[config.mk]
export PLATFORM = asap7
export DESIGN_NAME = memory_stage_lsu
export DESIGN_NICKNAME = d
export VERILOG_FILES = /design/src/rtl/rv32_lsu_pkg.sv /design/src/rtl/load_align.sv /design/src/rtl/memory_stage_lsu.sv
export SDC_FILE = /design/constraint.sdc
export NUM_CORES = 1
export LEC_CHECK = 0
export BUFFER_PORTS_ARGS = -buffer_cell BUFx2_ASAP7_75t_R
export CAP_MARGIN = 20
export CORE_MARGIN = 0.5
export CORE_UTILIZATION = 50
export CORNER = TC
export DETAILED_ROUTE_END_ITERATION = 16
export GPL_TIMING_DRIVEN = 0
export PLACE_DENSITY = 0.75
export SETUP_SLACK_MARGIN = 20.0
export SYNTH_ARGS = -nofsm -noshare
export SYNTH_HDL_FRONTEND = slang
export SYNTH_SLANG_ARGS = --single-unit
[constraint.sdc]
# times in ps, capacitances in fF
create_clock -name clk -period 390 [get_ports clk]
set_input_delay 19.5 -clock clk [delete_from_list [all_inputs] [get_ports clk]]
set_output_delay 19.5 -clock clk [all_outputs]
set_load 0.5 [all_outputs]
[src/rtl/rv32_lsu_pkg.sv]
// rtl/rv32_lsu_pkg.sv - shared types and constants for the RV32 memory-stage LSU
// Purpose : funct3 encodings, writeback-select and FSM state enums, and the
//           access legality check shared by the LSU datapath.
// Ports   : none (package).
package rv32_lsu_pkg;

   localparam logic [2:0] LB  = 3'b000;
   localparam logic [2:0] LH  = 3'b001;
   localparam logic [2:0] LW  = 3'b010;
   localparam logic [2:0] LBU = 3'b100;
   localparam logic [2:0] LHU = 3'b101;
   localparam logic [2:0] SB  = 3'b000;
   localparam logic [2:0] SH  = 3'b001;
   localparam logic [2:0] SW  = 3'b010;

   typedef enum logic [1:0] {
      WB_ALU  = 2'd0,
      WB_MEM  = 2'd1,
      WB_PC4  = 2'd2,
      WB_NONE = 2'd3
   } wb_sel_t;

   typedef enum logic {
      IDLE = 1'b0,
      BUSY = 1'b1
   } lsu_state_t;

   // True when funct3 is legal for the op type and the address is naturally
   // aligned for the access size. Unsigned sizes exist only for loads.
   function automatic logic access_ok(input logic       is_store,
                                      input logic [2:0] funct3,
                                      input logic [1:0] addr_lo);
      logic ok;
      case (funct3)
         LB:      ok = 1'b1;
         LH:      ok = ~addr_lo[0];
         LW:      ok = (addr_lo == 2'b00);
         LBU:     ok = ~is_store;
         LHU:     ok = ~is_store & ~addr_lo[0];
         default: ok = 1'b0;
      endcase
      return ok;
   endfunction

endpackage

[src/rtl/load_align.sv]
// rtl/load_align.sv - selects and extends the addressed lane of a load word
// Purpose : combinational byte/halfword lane pick with sign/zero extension.
// Ports   : i_rdata   - 32-bit word returned by data memory
//           i_addr_lo - byte offset of the access within the word
//           i_funct3  - RV32I load funct3 (size and signedness)
//           o_data    - aligned, extended load result
module load_align
   import rv32_lsu_pkg::*;
(
   input  logic [31:0] i_rdata,
   input  logic [1:0]  i_addr_lo,
   input  logic [2:0]  i_funct3,
   output logic [31:0] o_data
);

   logic [7:0]  w_byte;
   logic [15:0] w_half;

   always_comb begin
      w_byte = i_rdata[7:0];
      case (i_addr_lo)
         2'd0: w_byte = i_rdata[7:0];
         2'd1: w_byte = i_rdata[15:8];
         2'd2: w_byte = i_rdata[23:16];
         2'd3: w_byte = i_rdata[31:24];
         default: w_byte = i_rdata[7:0];
      endcase
      w_half = i_addr_lo[1] ? i_rdata[31:16] : i_rdata[15:0];

      case (i_funct3)
         LB:      o_data = {{24{w_byte[7]}}, w_byte};
         LH:      o_data = {{16{w_half[15]}}, w_half};
         LBU:     o_data = {24'd0, w_byte};
         LHU:     o_data = {16'd0, w_half};
         default: o_data = i_rdata;
      endcase
   end

endmodule

[src/rtl/memory_stage_lsu.sv]
// rtl/memory_stage_lsu.sv - RV32IM memory stage: load/store unit and writeback register
// Purpose : accepts execute-stage results, runs one data-memory access at a
//           time over a req/ack handshake, and registers the writeback value.
// Ports   : clk, rst             - clock, asynchronous active-high reset
//           valid_i ... wb_sel_i  - execute-stage result and control
//           stall_o               - upstream must not present a new instruction
//           wb_data_o/wb_valid_o  - registered writeback value and its pulse
//           fault_o               - misaligned access or illegal funct3 pulse
//           dmem_*                - data-memory request/response channel
module memory_stage_lsu
   import rv32_lsu_pkg::*;
#(
   parameter int DATA_WIDTH = 32,
   parameter int ADDR_WIDTH = 32
) (
   input  logic                  clk,
   input  logic                  rst,
   input  logic                  valid_i,
   input  logic [DATA_WIDTH-1:0] alu_res_i,
   input  logic [DATA_WIDTH-1:0] store_data_i,
   input  logic [DATA_WIDTH-1:0] next_sel_address_i,
   input  logic                  mem_read_i,
   input  logic                  mem_write_i,
   input  logic [2:0]            funct3_i,
   input  logic [1:0]            wb_sel_i,
   output logic                  stall_o,
   output logic [DATA_WIDTH-1:0] wb_data_o,
   output logic                  wb_valid_o,
   output logic                  fault_o,
   output logic                  dmem_req_o,
   output logic                  dmem_we_o,
   output logic [ADDR_WIDTH-1:0] dmem_addr_o,
   output logic [DATA_WIDTH-1:0] dmem_wdata_o,
   output logic [3:0]            dmem_wstrb_o,
   input  logic                  dmem_ack_i,
   input  logic [DATA_WIDTH-1:0] dmem_rdata_i
);

   lsu_state_t            r_state;
   lsu_state_t            w_next_state;
   logic                  r_is_store;
   logic [2:0]            r_funct3;
   logic [1:0]            r_lane;
   logic [ADDR_WIDTH-1:0] r_addr;
   logic [DATA_WIDTH-1:0] r_wdata;
   logic [3:0]            r_wstrb;
   logic [DATA_WIDTH-1:0] r_wb_data;
   logic                  r_wb_valid;
   logic                  r_fault;

   logic                  w_mem_op;
   logic                  w_ok;
   logic                  w_accept;
   logic                  w_fault;
   logic [3:0]            w_wstrb;
   logic [DATA_WIDTH-1:0] w_wdata;
   logic [DATA_WIDTH-1:0] w_load_data;

   // A store wins when both read and write are flagged.
   assign w_mem_op = mem_read_i | mem_write_i;
   assign w_ok     = access_ok(mem_write_i, funct3_i, alu_res_i[1:0]);

   always_comb begin
      w_next_state = r_state;
      w_accept     = 1'b0;
      w_fault      = 1'b0;
      case (r_state)
         IDLE: begin
            if (valid_i && w_mem_op) begin
               if (w_ok) begin
                  w_accept     = 1'b1;
                  w_next_state = BUSY;
               end else begin
                  w_fault = 1'b1;
               end
            end
         end
         BUSY: begin
            if (dmem_ack_i) begin
               w_next_state = IDLE;
            end
         end
         default: w_next_state = IDLE;
      endcase
   end

   // Lane placement is resolved at accept time so the request stays stable.
   always_comb begin
      w_wstrb = 4'b0000;
      w_wdata = '0;
      if (mem_write_i) begin
         case (funct3_i)
            SB: begin
               w_wstrb = 4'b0001 << alu_res_i[1:0];
               w_wdata = {4{store_data_i[7:0]}};
            end
            SH: begin
               w_wstrb = 4'b0011 << {alu_res_i[1], 1'b0};
               w_wdata = {2{store_data_i[15:0]}};
            end
            default: begin
               w_wstrb = 4'b1111;
               w_wdata = store_data_i;
            end
         endcase
      end
   end

   load_align u_load_align (
      .i_rdata   (dmem_rdata_i),
      .i_addr_lo (r_lane),
      .i_funct3  (r_funct3),
      .o_data    (w_load_data)
   );

   always_ff @(posedge clk or posedge rst) begin
      if (rst) begin
         r_state    <= IDLE;
         r_is_store <= 1'b0;
         r_funct3   <= 3'b000;
         r_lane     <= 2'b00;
         r_addr     <= '0;
         r_wdata    <= '0;
         r_wstrb    <= 4'b0000;
         r_wb_data  <= '0;
         r_wb_valid <= 1'b0;
         r_fault    <= 1'b0;
      end else begin
         r_state    <= w_next_state;
         r_wb_valid <= 1'b0;
         r_fault    <= w_fault;

         if (w_accept) begin
            r_is_store <= mem_write_i;
            r_funct3   <= funct3_i;
            r_lane     <= alu_res_i[1:0];
            r_addr     <= {alu_res_i[ADDR_WIDTH-1:2], 2'b00};
            r_wdata    <= w_wdata;
            r_wstrb    <= w_wstrb;
         end

         if (r_state == IDLE && valid_i && !w_mem_op) begin
            case (wb_sel_t'(wb_sel_i))
               WB_ALU: begin
                  r_wb_data  <= alu_res_i;
                  r_wb_valid <= 1'b1;
               end
               WB_PC4: begin
                  r_wb_data  <= next_sel_address_i;
                  r_wb_valid <= 1'b1;
               end
               default: r_wb_data <= '0;
            endcase
         end

         if (r_state == BUSY && dmem_ack_i && !r_is_store) begin
            r_wb_data  <= w_load_data;
            r_wb_valid <= 1'b1;
         end
      end
   end

   assign stall_o      = (r_state == BUSY) | w_accept;
   assign dmem_req_o   = (r_state == BUSY);
   assign dmem_we_o    = (r_state == BUSY) & r_is_store;
   assign dmem_addr_o  = r_addr;
   assign dmem_wdata_o = r_wdata;
   assign dmem_wstrb_o = r_wstrb;
   assign wb_data_o    = r_wb_data;
   assign wb_valid_o   = r_wb_valid;
   assign fault_o      = r_fault;

endmodule

-- Yosys cells after proc, flatten, opt, wreduce, memory -nomap -nowiden
Index checks and enable logic that the tools add are counted.
- bits in registers: 107
- bits of input ports: 139
- output and inout port bits: 105
- equality and inequality tests: 11
- shift-type cells: 2
- muxes and demuxes: 22
- bitwise operators: 7
- reduce and logical (&&, ||, !) cells: 14
- operator list (kind ; number):
    $pmux 32 s2 ; 2
    $pmux 32 s4 ; 1
    $mux 32 ; 3
    $pmux 8 s4 ; 1
    $mux 16 ; 1
    $eq 3x3->1 const B ; 4
    $mux 1 ; 10
    $pmux 4 s2 ; 1
    $eq 2x2->1 const B ; 3
    $eq 3x1->1 const B ; 2
    $logic_not 2->1 ; 3
    $logic_not 3->1 ; 2
    $logic_and 1x1->1 ; 5
    $pmux 1 s5 ; 1
    $mux 4 ; 1
    $shl 1x2->4 const A ; 1
    $shl 2x2->4 const A ; 1
    $eq 3x2->1 const B ; 1
    $not 1->1 ; 3
    $and 1x1->1 ; 2
    $eq 2x1->1 const B ; 1
    $logic_not 1->1 ; 2
    $or 1x1->1 ; 2
    $pmux 1 s2 ; 1
    other kinds (2) ; 2

-- Depth between registers and ports, before layout
Gate-level depths: netlist of the first run.
- depth in word-level cells: 7
- gate-level depth with buffers: 8
- gate-level depth less buffers: 5

-- Cells and area by module
Synthesis of the first run repeated with hierarchy kept, for this count alone.
- cells, all modules: 795
- area, all modules: 102.993 µm²
- modules (own cells, without submodules) (module ; instances ; cells each ; area each (µm²)):
    memory_stage_lsu ; 1 ; 702 ; 93.108
    load_align ; 1 ; 93 ; 9.885

-- Worst setup path before layout of the first run
OpenSTA, ideal clock, no wires.
- kind: reg-to-reg
- start point: register r_lane[0]
- end point: register r_wb_data[16], in the netlist wb_data_o[16]
- library setup time: 8.3 ps
- data arrival time: 248.3 ps
- required time: 381.7 ps
- setup slack: 133.4 ps
- stages on the path, launching flop included: 7
- buffers on the path: 1
- clock period less this slack: 256.6 ps
- cell sequence: DFFASRHQNx1 > NAND2x1 > OA211x2 > NOR3x2 > OR3x2 > BUFx6f > OA21x2
- word-level cells in the longest chain between the ends: 4
- elaborated cells between the ends (all ways): 7
- those cells by class: eq/ne: 3; mux: 3; reduce/logical: 1
- ends and longest elaborated chain (item ; line ; RTL):
    from (decl) ; memory_stage_lsu.sv:43 ; logic [1:0] r_lane;
    from (signal assigned) ; memory_stage_lsu.sv:136 ; r_lane <= alu_res_i[1:0];
    $eq 2x2->1 (tied with other cells) ; load_align.sv:21 ; case (i_addr_lo)
    $pmux 8 s4 * ; load_align.sv:21 ;
    $pmux 32 s4 * ; load_align.sv:30 ; case (i_funct3)
    $mux 32 * ; memory_stage_lsu.sv:156 ; if (r_state == BUSY && dmem_ack_i && !r_is_store) begin
    to (signal assigned) ; memory_stage_lsu.sv:145 ; r_wb_data <= alu_res_i;
    to (signal assigned) ; memory_stage_lsu.sv:149 ; r_wb_data <= next_sel_address_i;
    to (signal assigned) ; memory_stage_lsu.sv:157 ; r_wb_data <= w_load_data;
    to (decl) ; memory_stage_lsu.sv:47 ; logic [DATA_WIDTH-1:0] r_wb_data;
Mark *: on every way between the ends. The rest lies on a longest branch, timed or not.
A chain may end at the register's enable or synchronous reset.

-- Worst setup path in the final report of the first run
- start point: register r_state, in the netlist dmem_req_o
- end point: output port stall_o
- word-level cells in the longest chain between the ends: 2
- ends and longest elaborated chain (item ; line ; RTL):
    from (decl) ; memory_stage_lsu.sv:39 ; lsu_state_t r_state;
    from (signal assigned) ; memory_stage_lsu.sv:129 ; r_state <= w_next_state;
    $mux 1 ; memory_stage_lsu.sv:67 ; case (r_state)
    $or 1x1->1 * ; memory_stage_lsu.sv:163 ; assign stall_o = (r_state == BUSY) | w_accept;
    to (decl) ; memory_stage_lsu.sv:26 ; output logic stall_o,
Marks and branches as above.

==> flow_summary.yaml, run 1 <==
worst_setup_path:
  cp-start-kind: "register"
  cp.required_ps: 371
  crit_type: "reg2out"
  worst-path-max-fanout: 10
  crit_path_end_kind: "output port"
  worst-endpoint-arrival_ps: 302
sta:
  maxSlewViolCount: 0
  max_freq_mhz: 3110
  whs_ps: 3.20
  fin_crit_ps: 321
  max-slew-margin-rel: 0.582
  worstMarginPinSlew_ps: 134
  period_share: 0.824
  grt_setup_unrepaired: "no"
  setup_viol: 0
  timing_hold_violations_final: 0
  fin_setup_tns_ps: 0
  clock_skew_ps: 5.08
clock_tree:
  root_buffer: "BUFx4"
  clk_path_buf_depth: 2
  clk_transition_reported_paths_ps: 30
  clk_latency_ps: 67
  cts_sinks: 107
  htreeDepth: 3
  numCtsBuffers: 9
  cts_tree: "done"
  cts_setup_buffers: 0
finish:
  fin_area_um2: 132
  multiInputGateArea_um2: 43.1
  utilization: 0.714
  regArea_um2: 40.6
  fill_cells: 1092
  finalNetCount: 1365
  layout-drive-gt1-share: 0.519
  diodes: 0
  syn2layout_area_growth_pct: 39.5
detailed_routing:
  wl_per_cell_um: 2.08
  vias_per_cell: 6.87
  via_count: 9131
  drt_iter0_markers: 203
  routed.top_layer: "M5"
  wl_m3_um: 1330
  ant_nets: 0
  m4_length_um: 421
  wl_um: 2760
  dr.pass1.iters: 4
  wl_m2_um: 867
  drc: 0
place:
  place_hpwl_um: 2060
  placed_area_um2: 121
  gp_congestion: 0.585
  port_buffers: 241
yosys:
  post_synth_num_cell_types: 33
  synth_compound_area_frac: 0.309
  ys_ff_latch: 107
  yosysSeqAreaShare: 0.428
  synth_xor_area_frac: 0
  synth.avg_cell_area_um2: 0.130
  ys_warn_count: 1
  syn_area_um2: 94.7
  yosys.area_share.simple: 0.146
  synth_comb_area_leader: "compound AO/OA/AOI/OAI gates"
  synthCells: 729
  synthAdderAreaFrac: 0
global_route:
  grt_pass1_wl_um: 4200
  first_global_vias: 8415
  track_usage: 0.155
  grt_max_degree: 39
  overflow: 0
floorplanning:
  core_area_um2: 185
  initial_core_util: 0.512
  dieArea_um2: 218
  rows: 50
  die_h_um: 14.8
  die_x_um: 14.8
  ioPinCount: 244
flow_run:
  cap_violations: 0
hold_path:
  hold_class: "in2reg"
power_and_ir_drop:
  power_uw: 1160
  power.leakage_uw: 0.0993
  vdd_drop_max_mv: 2.76
  power_density_nw_per_um2: 8750
outcome:
  status: "completed"
-- cell families after synthesis --
| logic type | Yosys count |
|---|---|
| simple gates | 151 |
| other cells | 2 |
| buf+inv | 185 |
| compound gates | 284 |
| flops | 107 |
-- Yosys cell counts --
cell / number / area, um^2
TIEHIx1: 1 / 0.0437
AO221x1: 26 / 3.79
OA211x2: 22 / 2.57
NAND2x2: 2 / 0.292
AO21x2: 13 / 1.33
DFFASRHQNx1: 107 / 40.6
OAI22x1: 8 / 1.17
OAI21x1: 1 / 0.117
BUFx3: 6 / 0.525
AOI221x1: 1 / 0.204
AND3x4: 1 / 0.204
AO21x1: 128 / 11.2
NOR3x2: 1 / 0.292
BUFx12f: 1 / 0.262
AND4x1: 2 / 0.204
NAND2x1: 17 / 1.49
NOR2x1: 13 / 1.14
OR3x1: 9 / 0.787
AO32x1: 13 / 1.52
TIELOx1: 1 / 0.0437
AND2x2: 70 / 6.12
OR4x1: 2 / 0.204
OR3x2: 1 / 0.102
BUFx2: 32 / 2.33
INVx1: 130 / 5.69
AND2x4: 2 / 0.292
BUFx6f: 13 / 1.90
OA21x2: 70 / 7.14
AOI21x1: 2 / 0.233
BUFx4f: 2 / 0.233
INVx2: 1 / 0.0583
AND3x1: 24 / 2.10
OR2x2: 7 / 0.612
-- flip-flops by register name (all words and copies together), names as in the netlist --
name	flops
r_is_store	1
dmem_wdata_o	32
fault_o	1
dmem_wstrb_o	4
r_funct3	3
r_lane	2
dmem_req_o	1
wb_valid_o	1
dmem_addr_o	30
wb_data_o	32
-- routing by layer --
metal,GRT usage,vias up
M7,0,-
M2,0.353,4762
M5,0.0462,0
M6,0,0
M3,0.322,885
M4,0.0384,161
M1,-,3323
-- area by class of cell --
class | count | share of cell area
Clock buffer | 13 | 0.0109
Clock inverter | 1 | 0.000772
Tie cell | 109 | 0.0361
Sequential cell | 107 | 0.307
Inverter | 131 | 0.0437
Buffer | 54 | 0.0397
Multi-Input combinational cell | 435 | 0.326
Tap cell | 100 | 0.0221
Timing Repair Buffer | 379 | 0.214
-- critical path, cell delays in order, from the launching register on --
cell and delay, ps:
DFFASRHQNx1 65, BUFx6f 25, NAND2x2 14, NOR2x1 14
BUFx3 30, BUFx2 37, AO21x1 27, BUFx2 19
-- power breakdown --
| group | total (uW) | switching, uW | internal [uW] |
|---|---|---|---|
| clock | 171 | 103 | 67.9 |
| sequential | 441 | 35.7 | 406 |
| combinational | 544 | 237 | 306 |
| total | 1160 | 376 | 780 |
-- path summary, 6_finish.rpt --
check,from,to,slack [ps],cells past startpoint
worst max-delay path,dmem_req_o,stall_o,69,7
worst min-delay path,valid_i,dmem_wdata_o[7],3,3
worst max register to register,r_lane[0],wb_data_o[16],104,6
worst min register to register,dmem_wdata_o[29],dmem_wdata_o[29],56,1
max in group asynchronous,rst,wb_data_o[3],249,6
min in group asynchronous,rst,dmem_addr_o[27],9,4
-- cells in the final DEF, fill, tap and decap left out, types with 17 or more instances in the layout --
master / Yosys / final
AND2x2: 70 / 70
AND3x1: 24 / 24
AO21x1: 128 / 128
AO221x1: 26 / 26
BUFx2: 32 / 411
DFFASRHQNx1: 107 / 107
INVx1: 130 / 129
NAND2x1: 17 / 17
OA211x2: 22 / 22
OA21x2: 70 / 70
TIEHIx1: 1 / 107
-- timing repair --
item                                    in CTS  in global routing
endpoints found under the setup margin       0                  0
resized for setup                            0                  0
hold endpoints to repair                   122                  8
hold buffers                               128                  8
-- metrics by stage --
step,instances,setup slack [ps]
floorplan,836,85.4
global placement,1177,-14.0
detailed placement,1179,113
CTS,1321,67.7
global route,1329,55.3
finish,1329,68.7
No activity file was read; power rests on OpenSTA's default activity.
==> run 2: changes to the inputs <==
--- a/config.mk
+++ b/config.mk
@@ -8,11 +8,11 @@
 export BUFFER_PORTS_ARGS = -buffer_cell BUFx2_ASAP7_75t_R
 export CAP_MARGIN = 20
 export CORE_MARGIN = 0.5
-export CORE_UTILIZATION = 50
+export CORE_UTILIZATION = 48
 export CORNER = TC
 export DETAILED_ROUTE_END_ITERATION = 16
 export GPL_TIMING_DRIVEN = 0
-export PLACE_DENSITY = 0.75
+export PLACE_DENSITY = 0.76
 export SETUP_SLACK_MARGIN = 20.0
 export SYNTH_ARGS = -nofsm -noshare
 export SYNTH_HDL_FRONTEND = slang
==> constraint.sdc (replaced) <==
# times in ps, capacitances in fF
create_clock -name clk -period 271 [get_ports clk]
set_input_delay 13.55 -clock clk [delete_from_list [all_inputs] [get_ports clk]]
set_output_delay 13.55 -clock clk [all_outputs]
set_load 0.5 [all_outputs]
==> flow_summary.yaml, run 2 (same netlist as run 1, synthesis figures left out) <==
finish:
  layout-drive-gt1-share: 0.557
  final_common_cell: "BUFx2"
  syn2layout_area_growth_pct: 49.3
  layout_common_cells: "475 x BUFx2, 128 x AO21x1, 127 x INVx1"
  finalNetCount: 1459
  diodes: 0
worst_setup_path:
  crit_type: "reg2reg"
  critPathLaunch: "dmem_req_o"
  cp-start-kind: "register"
  crit-reg2reg-launch: "dmem_req_o"
  crit_family: "buffers and inverters"
  crit_end: "wb_data_o[20]"
  cp.required_ps: 335
  rr_worst_depth: 8
  worst-path-max-fanout: 5
  crit-reg2reg-capture: "wb_data_o[20]"
  cp_slowest_cell: "DFFASRHQNx1"
  cpMostUsedCell: "BUFx6f"
  worst-path-stages: 8
  cp_slowest_stage_delay_ps: 64
  worst-endpoint-arrival_ps: 340
  rrSetupSlack_ps: -5
  crit_path_end_kind: "register"
  cp_cell_sequence: "BUFx6f > BUFx3 > BUFx6f > OR3x2 > AND2x4 > BUFx6f > AO221x1 > OA21x2"
  path_buf_inv: 4
floorplanning:
  dieArea_um2: 226
  die_h_um: 15.0
  rows: 51
  core_area_um2: 193
  initial_core_util: 0.492
  ioPinCount: 244
  die_x_um: 15.0
detailed_routing:
  vias_per_cell: 6.69
  wl_um: 2950
  via_count: 9549
  wl_per_cell_um: 2.07
  drt_iter0_markers: 254
  drc: 0
  ant_nets: 0
  dr.pass1.iters: 4
sta:
  max-slew-margin-rel: 0.657
  maxSlewViolCount: 0
  timing_hold_violations_final: 0
  setup_viol: 26
  worstMarginPinSlew_ps: 110
  grt_setup_unrepaired: "yes"
  max_freq_mhz: 3620
  clock_skew_ps: 4.01
  worst_slack_ps: -5.31
  fin_setup_tns_ps: -47.2
  fin_crit_ps: 276
  period_share: 1.02
global_route:
  track_usage: 0.158
  grt_pass1_wl_um: 4520
  first_global_vias: 8926
  overflow: 0
  grt_max_degree: 33
flow_run:
  cap_violations: 0
power_and_ir_drop:
  power_uw: 1740
  power.leakage_uw: 0.112
  vdd_drop_max_mv: 4.26
  power_density_nw_per_um2: 12300
clock_tree:
  clk_latency_ps: 67
  cts_sinks: 107
  clk_path_buf_depth: 2
  numCtsBuffers: 9
  cts_tree: "done"
  root_buffer: "BUFx4"
  clk_transition_reported_paths_ps: 31
  htreeDepth: 3
place:
  place_hpwl_um: 2070
  port_buffers: 241
  gp_congestion: 0.572
outcome:
  status: "finished with violations"
  failed_checks: "setup timing"
hold_path:
  hold_class: "in2reg"
-- run 2: worst min path at each step --
stage,start,endpoint,depth (start not counted)
global placement,alu_res_i[10],dmem_addr_o[10],2
detailed placement,rst,dmem_addr_o[26],2
finish,store_data_i[7],dmem_wdata_o[7],4
CTS,store_data_i[7],dmem_wdata_o[7],4
floorplan,store_data_i[3],dmem_wdata_o[3],1
global route,dmem_rdata_i[16],wb_data_o[16],4
-- run 2: tightest hold or removal path, cell delays in order --
cell and delay (ps):
BUFx2 16, BUFx2 20, BUFx2 19, AO32x1 22
-- run 2: final cells by class --
type	count	area [um^2]
Buffer	54	5.98
Clock buffer	14	1.65
Clock inverter	2	0.190
Fill cell	998	51.1
Inverter	131	5.83
Multi-Input combinational cell	436	43.6
Sequential cell	107	40.6
Tap cell	102	2.97
Tie cell	109	4.77
Timing Repair Buffer	472	35.9
-- run 2: routing by layer --
metal / global-route usage / vias to the layer above / routed length (um)
M1: - / 3514 / -
M2: 0.350 / 4905 / 903
M3: 0.332 / 968 / 1470
M4: 0.0496 / 162 / 453
M5: 0.0425 / 0 / 127
M6: 0 / 0 / 0
M7: 0 / - / 0
-- run 2: timing repair --
item,in CTS,in global routing
hold buffers,197,11
pin swaps,12,16
gates resized for setup,30,23
gates cloned,4,1
endpoints found under the hold margin,124,9
setup endpoints to repair,76,96
setup buffers,13,3
-- run 2: stage by stage --
stage          cells  cell area (um^2)  utilization  setup WS [ps]  hold WS, ps
6_report        1427               141        0.734          -5.31         2.84
5_1_grt         1427               141        0.734          -9.67       0.0895
4_1_cts         1412               140        0.724          0.452       0.0700
3_5_place_dp    1182               121        0.628           1.46         34.3
3_3_place_gp    1179               120        0.623           2.04         42.1
2_1_floorplan    836              99.4            -           19.1         23.6
-- run 2: where the power goes --
group          total (uW)  switching, uW  internal (uW)
registers             635           51.2            584
clock network         270            155            115
logic                 838            360            478
total                1740            567           1180
